$ cat src/rtl/mem_port_arbiter_if.sv
// rtl/mem_port_arbiter_if.sv - request/ack and memory-port bundle for mem_port_arbiter
//
// Groups the fetch handshake, the data (load/store) handshake, the memory
// port and the status flags.
//   slave  : arbiter view (requests and mem_rdata in; acks, memory strobes, status out)
//   master : pipeline/memory view (the opposite directions)
interface mem_port_arbiter_if;
  logic        if_req;
  logic [15:0] if_addr;
  logic        if_ack;
  logic [15:0] if_rdata;
  logic        d_rd;
  logic        d_wr;
  logic [15:0] d_addr;
  logic [15:0] d_wdata;
  logic        d_ack;
  logic [15:0] d_rdata;
  logic [15:0] mem_addr;
  logic [15:0] mem_wdata;
  logic        mem_re;
  logic        mem_we;
  logic [15:0] mem_rdata;
  logic        stall_if;
  logic        stall_d;
  logic        rw_err;

  modport slave (
    input  if_req, if_addr, d_rd, d_wr, d_addr, d_wdata, mem_rdata,
    output if_ack, if_rdata, d_ack, d_rdata, mem_addr, mem_wdata,
           mem_re, mem_we, stall_if, stall_d, rw_err
  );

  modport master (
    output if_req, if_addr, d_rd, d_wr, d_addr, d_wdata, mem_rdata,
    input  if_ack, if_rdata, d_ack, d_rdata, mem_addr, mem_wdata,
           mem_re, mem_we, stall_if, stall_d, rw_err
  );
endinterface

$ cat src/rtl/mem_port_arbiter.sv
// rtl/mem_port_arbiter.sv - fixed-priority arbiter for the shared 16-bit memory port
//
// Shares one memory port between instruction fetch and the execute-stage
// load/store path. Data has priority over fetch; one access in flight.
//   clk, rst_n : clock (rising edge), asynchronous active-low reset
//   bus.if_*   : fetch request/address in, ack pulse and read data out
//   bus.d_*    : data read/write request, address, store data in; ack pulse, load data out
//   bus.mem_*  : memory address/write data/read and write strobes out, read data in
//   bus.stall_if, bus.stall_d : requester waiting (combinational)
//   bus.rw_err : sticky flag, read and write requested together
// Optional feature macro: ARB_FAIRNESS_EN (fetch gets a turn after MAX_STREAK
// data grants in a row while it waits).
module mem_port_arbiter #(
  parameter int MEM_LATENCY = 2
`ifdef ARB_FAIRNESS_EN
  ,
  parameter int MAX_STREAK  = 4
`endif
) (
  input  logic               clk,
  input  logic               rst_n,
  mem_port_arbiter_if.slave  bus
);

  typedef enum logic [1:0] {IDLE, ISSUE, WAIT, ACK} state_t;

  // Counter only has to hold MEM_LATENCY-1.
  localparam int CNT_W = (MEM_LATENCY > 1) ? $clog2(MEM_LATENCY) : 1;

  state_t           state;
  logic             grant_d;   // 1: data side owns the access, 0: fetch
  logic             grant_wr;  // access is a write (data side only)
  logic [CNT_W-1:0] cnt;
  logic             data_req;
  logic             fetch_turn;

  assign data_req = bus.d_rd | bus.d_wr;

`ifdef ARB_FAIRNESS_EN
  localparam int SW = $clog2(MAX_STREAK + 1);
  logic [SW-1:0] streak;

  assign fetch_turn = bus.if_req && (streak == SW'(MAX_STREAK));
`else
  assign fetch_turn = 1'b0;
`endif

  assign bus.stall_if = bus.if_req & ~bus.if_ack;
  assign bus.stall_d  = data_req & ~bus.d_ack;

  always_ff @(posedge clk or negedge rst_n) begin
    if (!rst_n) begin
      state         <= IDLE;
      grant_d       <= 1'b0;
      grant_wr      <= 1'b0;
      cnt           <= '0;
      bus.if_ack    <= 1'b0;
      bus.d_ack     <= 1'b0;
      bus.if_rdata  <= '0;
      bus.d_rdata   <= '0;
      bus.mem_addr  <= '0;
      bus.mem_wdata <= '0;
      bus.mem_re    <= 1'b0;
      bus.mem_we    <= 1'b0;
      bus.rw_err    <= 1'b0;
`ifdef ARB_FAIRNESS_EN
      streak        <= '0;
`endif
    end else begin
      case (state)
        IDLE: begin
          // Strobes are set here so they are high during the ISSUE cycle.
          if (data_req && !fetch_turn) begin
            grant_d       <= 1'b1;
            grant_wr      <= bus.d_wr;
            bus.mem_addr  <= bus.d_addr;
            bus.mem_wdata <= bus.d_wdata;
            bus.mem_re    <= ~bus.d_wr;
            bus.mem_we    <= bus.d_wr;
            if (bus.d_rd && bus.d_wr) bus.rw_err <= 1'b1;
`ifdef ARB_FAIRNESS_EN
            if (bus.if_req) streak <= streak + SW'(1);
`endif
            state <= ISSUE;
          end else if (bus.if_req) begin
            grant_d      <= 1'b0;
            grant_wr     <= 1'b0;
            bus.mem_addr <= bus.if_addr;
            bus.mem_re   <= 1'b1;
            bus.mem_we   <= 1'b0;
`ifdef ARB_FAIRNESS_EN
            streak <= '0;
`endif
            state <= ISSUE;
          end
        end

        ISSUE: begin
          bus.mem_re <= 1'b0;
          bus.mem_we <= 1'b0;
          if (grant_wr) begin
            bus.d_ack <= 1'b1;
            state     <= ACK;
          end else begin
            cnt   <= CNT_W'(MEM_LATENCY - 1);
            state <= WAIT;
          end
        end

        WAIT: begin
          // cnt hits 0 in the cycle mem_rdata is valid.
          if (cnt == '0) begin
            if (grant_d) begin
              bus.d_rdata <= bus.mem_rdata;
              bus.d_ack   <= 1'b1;
            end else begin
              bus.if_rdata <= bus.mem_rdata;
              bus.if_ack   <= 1'b1;
            end
            state <= ACK;
          end else begin
            cnt <= cnt - CNT_W'(1);
          end
        end

        ACK: begin
          // Requests are ignored here so the acked side can drop its request.
          bus.if_ack <= 1'b0;
          bus.d_ack  <= 1'b0;
          state      <= IDLE;
        end

        default: state <= IDLE;
      endcase
    end
  end

endmodule

$ cat src/flat_wrapper.sv
// flat-port wrapper written by rule: the top's interface ports become plain ports
module mem_port_arbiter_flat 
#(
  parameter int MEM_LATENCY = 2

)
  (clk, rst_n, bus_if_req, bus_if_addr, bus_d_rd, bus_d_wr, bus_d_addr, bus_d_wdata, bus_mem_rdata, bus_if_ack, bus_if_rdata, bus_d_ack, bus_d_rdata, bus_mem_addr, bus_mem_wdata, bus_mem_re, bus_mem_we, bus_stall_if, bus_stall_d, bus_rw_err);
  mem_port_arbiter_if bus_i ();
  input  logic clk;
  input  logic rst_n;
  input wire logic [$bits(bus_i.if_req)-1:0] bus_if_req;
  input wire logic [$bits(bus_i.if_addr)-1:0] bus_if_addr;
  input wire logic [$bits(bus_i.d_rd)-1:0] bus_d_rd;
  input wire logic [$bits(bus_i.d_wr)-1:0] bus_d_wr;
  input wire logic [$bits(bus_i.d_addr)-1:0] bus_d_addr;
  input wire logic [$bits(bus_i.d_wdata)-1:0] bus_d_wdata;
  input wire logic [$bits(bus_i.mem_rdata)-1:0] bus_mem_rdata;
  output wire logic [$bits(bus_i.if_ack)-1:0] bus_if_ack;
  output wire logic [$bits(bus_i.if_rdata)-1:0] bus_if_rdata;
  output wire logic [$bits(bus_i.d_ack)-1:0] bus_d_ack;
  output wire logic [$bits(bus_i.d_rdata)-1:0] bus_d_rdata;
  output wire logic [$bits(bus_i.mem_addr)-1:0] bus_mem_addr;
  output wire logic [$bits(bus_i.mem_wdata)-1:0] bus_mem_wdata;
  output wire logic [$bits(bus_i.mem_re)-1:0] bus_mem_re;
  output wire logic [$bits(bus_i.mem_we)-1:0] bus_mem_we;
  output wire logic [$bits(bus_i.stall_if)-1:0] bus_stall_if;
  output wire logic [$bits(bus_i.stall_d)-1:0] bus_stall_d;
  output wire logic [$bits(bus_i.rw_err)-1:0] bus_rw_err;
  assign bus_i.if_req = bus_if_req;
  assign bus_i.if_addr = bus_if_addr;
  assign bus_i.d_rd = bus_d_rd;
  assign bus_i.d_wr = bus_d_wr;
  assign bus_i.d_addr = bus_d_addr;
  assign bus_i.d_wdata = bus_d_wdata;
  assign bus_i.mem_rdata = bus_mem_rdata;
  assign bus_if_ack = bus_i.if_ack;
  assign bus_if_rdata = bus_i.if_rdata;
  assign bus_d_ack = bus_i.d_ack;
  assign bus_d_rdata = bus_i.d_rdata;
  assign bus_mem_addr = bus_i.mem_addr;
  assign bus_mem_wdata = bus_i.mem_wdata;
  assign bus_mem_re = bus_i.mem_re;
  assign bus_mem_we = bus_i.mem_we;
  assign bus_stall_if = bus_i.stall_if;
  assign bus_stall_d = bus_i.stall_d;
  assign bus_rw_err = bus_i.rw_err;
  mem_port_arbiter #(.MEM_LATENCY(MEM_LATENCY)) u_core (.clk(clk), .rst_n(rst_n), .bus(bus_i));
endmodule
$ cat config.mk
export PLATFORM = ihp-sg13g2
export DESIGN_NAME = mem_port_arbiter_flat
export DESIGN_NICKNAME = d
export VERILOG_FILES = /design/src/rtl/mem_port_arbiter_if.sv /design/src/rtl/mem_port_arbiter.sv /design/src/flat_wrapper.sv
export SDC_FILE = /design/constraint.sdc
export NUM_CORES = 1
export LEC_CHECK = 0
export BUFFER_PORTS_ARGS = -buffer_cell sg13g2_buf_2
export CELL_PAD_IN_SITES_DETAIL_PLACEMENT = 0
export CELL_PAD_IN_SITES_GLOBAL_PLACEMENT = 1
export CORE_MARGIN = 24
export CORE_UTILIZATION = 43
export DETAILED_ROUTE_END_ITERATION = 8
export HOLD_SLACK_MARGIN = 0.12
export PLACE_DENSITY = 0.95
export SYNTH_ARGS = -nofsm -noshare
export SYNTH_HDL_FRONTEND = slang
export SYNTH_SLANG_ARGS = --single-unit
export TNS_END_PERCENT = 5
$ cat constraint.sdc
create_clock -name clk -period 3.2 [get_ports clk]
set_input_delay 0.32 -clock clk [delete_from_list [all_inputs] [get_ports clk]]
set_output_delay 0.32 -clock clk [all_outputs]
set_load 0.01 [all_outputs]
# Word-level counts from Yosys, hierarchy flattened
# Cells that the tools add are included.
totals:
  register_bits: 74
  wordCells: 72
  output_inout_bits: 71
  in_bits: 69
classes:
  n_bitwise: 8
  n_eq_ne: 9
  muxes: 24
  n_addsub: 1
  n_reduce_logical: 17
ops:
  columns: ["op", "count"]
  rows:
  - ["two-way mux 16 bit", 2]
  - ["two-way mux 1 bit", 13]
  - ["AND reduction 3 bit", 4]
  - ["AND reduction 2 bit", 5]
  - ["one-hot mux 1 bit (2 select lines)", 4]
  - ["one-hot mux 2 bit (4 select lines)", 1]
  - ["nonzero test 2 bit", 4]
  - ["two-way mux 2 bit", 3]
  - ["!= test 2 bit, second input constant", 3]
  - ["inverter 1 bit", 5]
  - ["equality test 2 bit, second input constant", 2]
  - ["!= test 2 x 1 -> 1 bit, second input constant", 2]
  - ["AND reduction 4 bit", 1]
  - ["!= test 3 x 2 -> 1 bit, second input constant", 1]
  - ["one-hot mux 1 bit (3 select lines)", 1]
  - ["nonzero test 3 bit", 1]
  - ["bitwise AND 1 bit", 2]
  - ["equality test 2 x 1 -> 1 bit, second input constant", 1]
  - ["zero test 2 bit", 1]
  - ["logical AND 1 bit", 1]
  - ["bitwise OR 1 bit", 1]
  - ["subtractor 1 bit, second input constant", 1]

# Logic depth before layout (Yosys ltp)
# Gate-level depths: netlist of run 1.
depth:
  ltp_word: 3
  depth_mapped: 6
  depth_no_buf: 3

# Worst setup path after synthesis of run 1
# No wires, ideal clock.
synth_timing:
  kind: "input to register"
  start: "in bus_d_rd"
  end: "reg u_core.bus.mem_wdata[10] (netlist name)"
  slack_ns: 2.038
  required_time_ns: 3.078
  stages: 6
  setup_ns: 0.122
  n_path_buf: 3
  arrival_ns: 1.040
  cell_sequence: "nor2_1 -> buf_2 -> nand2b_1 -> buf_2 -> buf_2 -> mux2_1"
synth_between:
  elab_chain_len: 2
synth_lines:
  columns: ["element", "line_no", "source"]
  rows:
  - ["start: declaration", "flat_wrapper.sv:13", "input wire logic [$bits(bus_i.d_rd)-1:0] bus_d_rd;"]
  - ["bitwise OR 1 bit", "mem_port_arbiter.sv:37", "assign data_req = bus.d_rd | bus.d_wr;"]
  - ["AND reduction 2 bit (no source line)", null, null]
# Every way passes these cells.
# A chain may end at the register's enable or synchronous reset.

# Worst setup path in the final report of run 1
layout_timing:
  start: "reg u_core.state[0]"
  end: "reg u_core.bus.mem_addr[9] (netlist name)"
layout_between:
  elab_chain_len: 2
layout_lines:
  columns: ["element", "line_no", "source"]
  rows:
  - ["start: declaration", "mem_port_arbiter.sv:30", "state_t state;"]
  - ["start signal: assignment", "mem_port_arbiter.sv:53", "state <= IDLE;"]
  - ["start signal: assignment", "mem_port_arbiter.sv:84", "state <= ISSUE;"]
  - ["start signal: assignment", "mem_port_arbiter.sv:94", "state <= ISSUE;"]
  - ["zero test 2 bit", "mem_port_arbiter.sv:70", "case (state)"]
  - ["AND reduction 2 bit (no source line)", null, null]
# Every way passes these cells.

==> results.json, run 1 <==
{
  "status": "finished, violations left",
  "violations": "max-fanout violations",
  "cts_made_buffers": 17,
  "p_leak_uw": 0.3845,
  "cts_max_path_buffers": 2,
  "syn-num-nets": 273,
  "hold_class": "input pin to register",
  "clock_skew_ns": 0.008135,
  "yosysUniqueCellTypes": 24,
  "cp_cell_sequence": "buf_1, nor2_1, nor2b_1, buf_1, buf_1, mux2_1",
  "end_kind": "register",
  "cts-root-buf": "buf_4",
  "grt_pass1_vias": 2431,
  "die_x_um": 162.4,
  "critPathLaunchType": "register",
  "ios": 140,
  "critical_path_class": "register to register",
  "drt-total-wl_mm": 12.08,
  "core_um2": 12520,
  "rr_startpoint": "u_core.state[0]$_DFFE_PN0P_",
  "start_util_pct": 44.94,
  "cts.htree.levels": 4,
  "period_needed_ns": 1.577,
  "slew_viol_final": 0,
  "path_clk_slew_ns": 0.03,
  "max_freq_ghz": 0.6340,
  "hold_viol": 0,
  "drv_fanout": 1,
  "viasPerCell": 5.446,
  "areaGrowthSynthToFinish_pct": 29.66,
  "drive_gt1_share_pct": 43.24,
  "post-cts-setup-buffers": 0,
  "dieArea_um2": 26380,
  "final-seq-area_um2": 3625,
  "synthesis.area_um2": 5628,
  "tap_cells": 0,
  "ys_ff_latch": 74,
  "n_antenna_cell": 0,
  "layout_commonest_cell": "buf_2",
  "gp_congestion": 0.5870,
  "fill_cells": 631,
  "tightest_slew_ns": 0.3346,
  "antenna_found_initial": 0,
  "synth.largest_area_cell": "dfrbpq_1",
  "synth.yosys.seq_area_share_pct": 64.41,
  "mostFrequentLayoutCells": "buf_2 (139), mux2_1 (75), dfrbpq_1 (74)",
  "track_usage_pct": 6.196,
  "critPathMaxStageDelay_ns": 0.25,
  "drv_cap": 0,
  "layout.cells.non_filler": 377,
  "wire_per_inst_um": 32.03,
  "hpwl_mm": 10.12,
  "num_rows": 29,
  "drtIter0Drc": 100,
  "timing.critical_path.buf_inv": 3,
  "overflow": 0,
  "peakVddDrop_uv": 5196,
  "startpoint": "u_core.state[0]$_DFFE_PN0P_",
  "drc": 0,
  "setup_viol": 0,
  "multi_input_comb_area_um2": 1805,
  "fin_setup_tns_ns": 0,
  "die_y_um": 162.4,
  "final_antenna_net_count": 0,
  "first_pass_iters": 4,
  "cts-resized-gates": 0,
  "clock-sinks": 74,
  "via_count": 2053,
  "fin_crit_sh_pct": 49.29,
  "grt_pass1_wl_mm": 17.65,
  "ctsHoldBuffers": 0,
  "synth.avg_cell_area_um2": 27.59,
  "required_ns": 3.41,
  "min_from": "bus_d_wdata[2]",
  "yosysTopAreaCellShare_pct": 64.41,
  "reg2reg_setup_slack_ns": 1.62,
  "critPathTopFamily": "buffers and inverters",
  "powerDensity_nw_per_um2": 512.3,
  "cpMostUsedCell": "buf_1",
  "max_slew_margin_pct": 86.65,
  "synth.area.top_cells": "dfrbpq_1 (64%), mux2_1 (24%), mux2_2 (2.1%)",
  "yosysWarnings": 1,
  "grt_max_degree": 17,
  "synth_cells": 204,
  "rsz0062_at_grt": "no",
  "cp.arrival_ns": 1.79,
  "fin_nets": 442,
  "slowest_stage": "buf_1",
  "clk_latency_ns": 0.33,
  "placed_cells_incl_taps": 354,
  "port_buffers": 139,
  "cts_tree": "built",
  "critPathMaxFanout": 8
}
final timing paths:
check	end	cells past startpoint
worst max-delay path	u_core.bus.mem_addr[9]$_DFFE_PN0P_	6
worst min-delay path	u_core.bus.mem_wdata[2]$_DFFE_PN0P_	2
worst max register to register	u_core.bus.mem_addr[9]$_DFFE_PN0P_	6
worst min register to register	u_core.bus.rw_err$_DFFE_PN0P_	1
max in group asynchronous	u_core.bus.if_rdata[9]$_DFFE_PN0P_	4
min in group asynchronous	u_core.bus.if_rdata[8]$_DFFE_PN0P_	1
flip-flops by register name, indices dropped and copies added, names as in the netlist, 2 cells and up:
register and count:
u_core.bus.if_rdata 16, u_core.bus.mem_addr 16, u_core.bus.mem_wdata 16, u_core.state 2
u_core.bus.d_rdata 16
stage by stage:
stage / hold WS [ns] / cell area [um2] / setup slack [ns] / power, uW / utilization [%]
floorplan: 0.2888 / 5628 / 2.038 / 2688 / -
global placement: 0.2802 / 6873 / 1.676 / 3130 / 54.88
detailed placement: 0.2810 / 6873 / 1.607 / 3162 / 54.88
CTS: 0.1647 / 7298 / 1.607 / 3789 / 58.27
global route: 0.1443 / 7298 / 1.462 / 3938 / 58.27
finish: 0.1763 / 7298 / 1.623 / 3738 / 58.27
power by group:
part	switching, uW	total [uW]	internal [uW]
Sequential	163	2060	1890
Combinational	443	1060	620
Clock	237	619	382
worst reg2reg max path, stage by stage (launching register included):
cell      delay, ns
dfrbpq_1       0.23
buf_1          0.15
nor2_1         0.13
nor2b_1        0.24
buf_1          0.25
buf_1          0.25
mux2_1         0.21
layer usage:
| layer | up-vias | track usage, % | routed length [um] |
|---|---|---|---|
| Metal1 | 1119 | - | - |
| Metal2 | 930 | 13.52 | 5837 |
| Metal3 | 4 | 11.43 | 6220 |
| Metal4 | 0 | 0 | 17 |
| Metal5 | - | 0 | 0 |
kinds of logic after synthesis:
| kind of cell | after synthesis | synth area share (%) |
|---|---|---|
| buffers and inverters | 15 | 3.514 |
| flip-flops | 74 | 64.41 |
| XOR/XNOR | 1 | 0.2579 |
| multiplexers | 81 | 26.31 |
| AND/OR/NAND/NOR | 19 | 3.159 |
| AO/OA/AOI/OAI | 14 | 2.353 |
Yosys cell counts:
library cell  instances
a21o_1                1
a21oi_1               5
a22oi_1               1
and2_1                1
buf_1                 1
buf_16                1
buf_2                 3
buf_4                 5
buf_8                 1
dfrbpq_1             74
inv_1                 4
mux2_1               75
mux2_2                6
nand2_1               1
nand2b_1              3
nand3_1               2
nand3b_1              1
nor2_1                5
nor2b_1               3
nor3_1                1
nor4_2                1
o21ai_1               7
or2_1                 1
xor2_1                1
final cells by class:
class	instances	area share (%)
Inverter	4	0.2984
Timing Repair Buffer	161	19.47
Clock inverter	6	0.4475
Clock buffer	17	5.370
Sequential cell	74	49.68
Multi-Input combinational cell	115	24.74
No activity file was read; power rests on OpenSTA's default activity.
==> run 2, diff against run 1 <==
- CORE_UTILIZATION: 43 -> 40
- PLACE_DENSITY: 0.95 -> 0.91
- clock period: 3.2 -> 1.6 ns (I/O delays scaled with it)
==> run 2 against run 1 <==
Compared with the run above: the run still ends with max-fanout violations unresolved; cell area is 16% higher; maximum frequency is 9.5% higher; critical path depth is 1 lower; non-clock buffer count is 72 higher; combinational power is 120% higher; final cell count is 19% higher; die area is 5.3% higher; total power is 110% higher; core utilization is 4.6 points higher; clock skew is 0.0034 ns lower; clock power is 100% higher; sequential power is 100% higher.
==> results.json, run 2 (synthesis results as in run 1) <==
{
  "status": "finished, violations left",
  "violations": "max-fanout violations",
  "placed_cell_area_um2": 6915,
  "dieArea_um2": 27760,
  "p_leak_uw": 0.3954,
  "slowest_stage": "dlygate4sd3_1",
  "max_slew_margin_pct": 90.35,
  "clock-sinks": 74,
  "overflow": 0,
  "seqPwrFrac_pct": 54.0,
  "fin_crit_sh_pct": 90.02,
  "core_um2": 13440,
  "cts_tree": "built",
  "switching_share_pct": 22.79,
  "via_count": 2351,
  "fin_ws_ns": 0.1597,
  "wl_metal4_um": 111,
  "gp_congestion": 0.5908,
  "grt_pass1_vias": 2579,
  "path_clk_slew_ns": 0.03,
  "layout.cells.non_filler": 449,
  "cts_made_buffers": 17,
  "port_buffers": 139,
  "cp_cell_sequence": "nor2_1, nor2b_1, buf_4, mux2_1, dlygate4sd3_1",
  "start_util_pct": 41.86,
  "required_ns": 1.81,
  "areaGrowthSynthToFinish_pct": 50.26,
  "dr_wl_metal3_mm": 6.500,
  "grt_max_degree": 17,
  "drive_gt1_share_pct": 37.86,
  "drt-total-wl_mm": 14.09,
  "period_needed_ns": 1.440,
  "hpwl_mm": 10.37,
  "drv_fanout": 1,
  "max_freq_ghz": 0.6943,
  "intPower_uw": 5920,
  "grt_pass1_wl_mm": 20.72,
  "fill_cells": 627,
  "viasPerCell": 5.236,
  "finalInstanceArea_um2": 8457,
  "cp.arrival_ns": 1.65,
  "fin_nets": 514,
  "hold_viol": 0,
  "drtIter0Drc": 149,
  "setup_viol": 0,
  "tightest_slew_ns": 0.2421,
  "drc": 0,
  "tap_cells": 0,
  "critical_path_class": "register to register",
  "cts_max_path_buffers": 2,
  "die_y_um": 166.6,
  "end_kind": "register",
  "drt-metal2-wl_mm": 7.478,
  "mostFrequentLayoutCells": "buf_2 (144), mux2_1 (75), dfrbpq_1 (74)",
  "rsz0062_at_grt": "no",
  "final_antenna_net_count": 0,
  "combinationalPowerShare_pct": 29.7,
  "peakVddDrop_uv": 9382,
  "hold_class": "input pin to register",
  "ios": 140,
  "dpl_worst_slack_ns": 0.3630,
  "pwr-share-clk_pct": 16.3,
  "n_antenna_cell": 0,
  "drv_cap": 0,
  "antenna_found_initial": 0,
  "cts.htree.levels": 4,
  "clk_latency_ns": 0.33,
  "fin_setup_tns_ns": 0,
  "critPathLaunchType": "register",
  "track_usage_pct": 6.898,
  "whs_ns": 0.1411,
  "placed_cells_incl_taps": 358,
  "cts-root-buf": "buf_4",
  "critPathMaxFanout": 8,
  "powerDensity_nw_per_um2": 906.8,
  "clock_skew_ns": 0.004763,
  "first_pass_iters": 4,
  "die_x_um": 166.6,
  "critPathMaxStageDelay_ns": 0.38,
  "wire_per_inst_um": 31.38,
  "layout_commonest_cell": "buf_2",
  "slew_viol_final": 0,
  "num_rows": 30,
  "switchingPower_uw": 1748
}
[run 2: cell types whose count changed in the layout (fill, tap and decap cells not counted), sizes merged]
cell	previous run	this run
buf	178	182
dlygate4sd3	0	68
[run 2: power by group through the flow]
stage	Clock, uW	Sequential (uW)	Combinational [uW]
5_1_grt	1380	4230	2460
4_1_cts	1280	4150	2310
2_1_floorplan	0	4250	1130
6_report	1250	4140	2280
3_5_place_dp	0	4160	2180
3_3_place_gp	0	4140	2130
[run 2: final timing paths]
check                                              start                            endpoint  slack [ns]  depth (start not counted)
hold reg to reg            u_core.bus.rw_err$_DFFE_PN0P_       u_core.bus.rw_err$_DFFE_PN0P_        0.30                          1
setup reg to reg             u_core.state[0]$_DFFE_PN0P_  u_core.bus.mem_addr[1]$_DFFE_PN0P_        0.16                          5
max in group asynchronous                          rst_n  u_core.bus.mem_addr[0]$_DFFE_PN0P_        0.70                          4
hold / removal                                bus_if_req       u_core.bus.mem_we$_DFFE_PN0P_        0.14                          4
min in group asynchronous                          rst_n   u_core.bus.d_rdata[0]$_DFFE_PN0P_        0.44                          2
setup / recovery             u_core.state[0]$_DFFE_PN0P_  u_core.bus.mem_addr[1]$_DFFE_PN0P_        0.16                          5
[run 2: worst max-delay path: cells and delay by family, from the launching register on]
kind	cells	cell delay, ns
DFF	1	0.24
buffers and inverters	2	0.55
muxes	1	0.16
and+or+nand+nor	2	0.36
[run 2: final cells by class]
class | instances | area (um2) | share of cell area (%)
flip-flops and latches | 74 | 3625 | 42.87
repair buffers | 233 | 2576 | 30.47
multi-input cells | 115 | 1809 | 21.39
clock buffers | 17 | 391.9 | 4.634
clock inverters | 6 | 32.66 | 0.3862
inverters | 4 | 21.77 | 0.2575
[run 2: metal layers]
layer | GRT usage [%] | part of all wire [%]
Metal5 | 0 | 0
Metal4 | 0 | 0.79
Metal3 | 11.30 | 46
Metal2 | 16.90 | 53
[run 2: what timing repair did]
item / 4_1_cts / 5_1_grt
setup endpoints to repair: 0 / 14
hold endpoints to repair: 71 / 0
setup buffers: 0 / 0
hold buffers: 68 / 0
resized for setup: 0 / 3
[run 2: metrics by stage]
stage / util [%] / power [uW]
detailed placement: 51.43 / 6340
global placement: 51.43 / 6275
finish: 62.90 / 7669
floorplan: - / 5377
global route: 62.90 / 8076
CTS: 62.85 / 7742
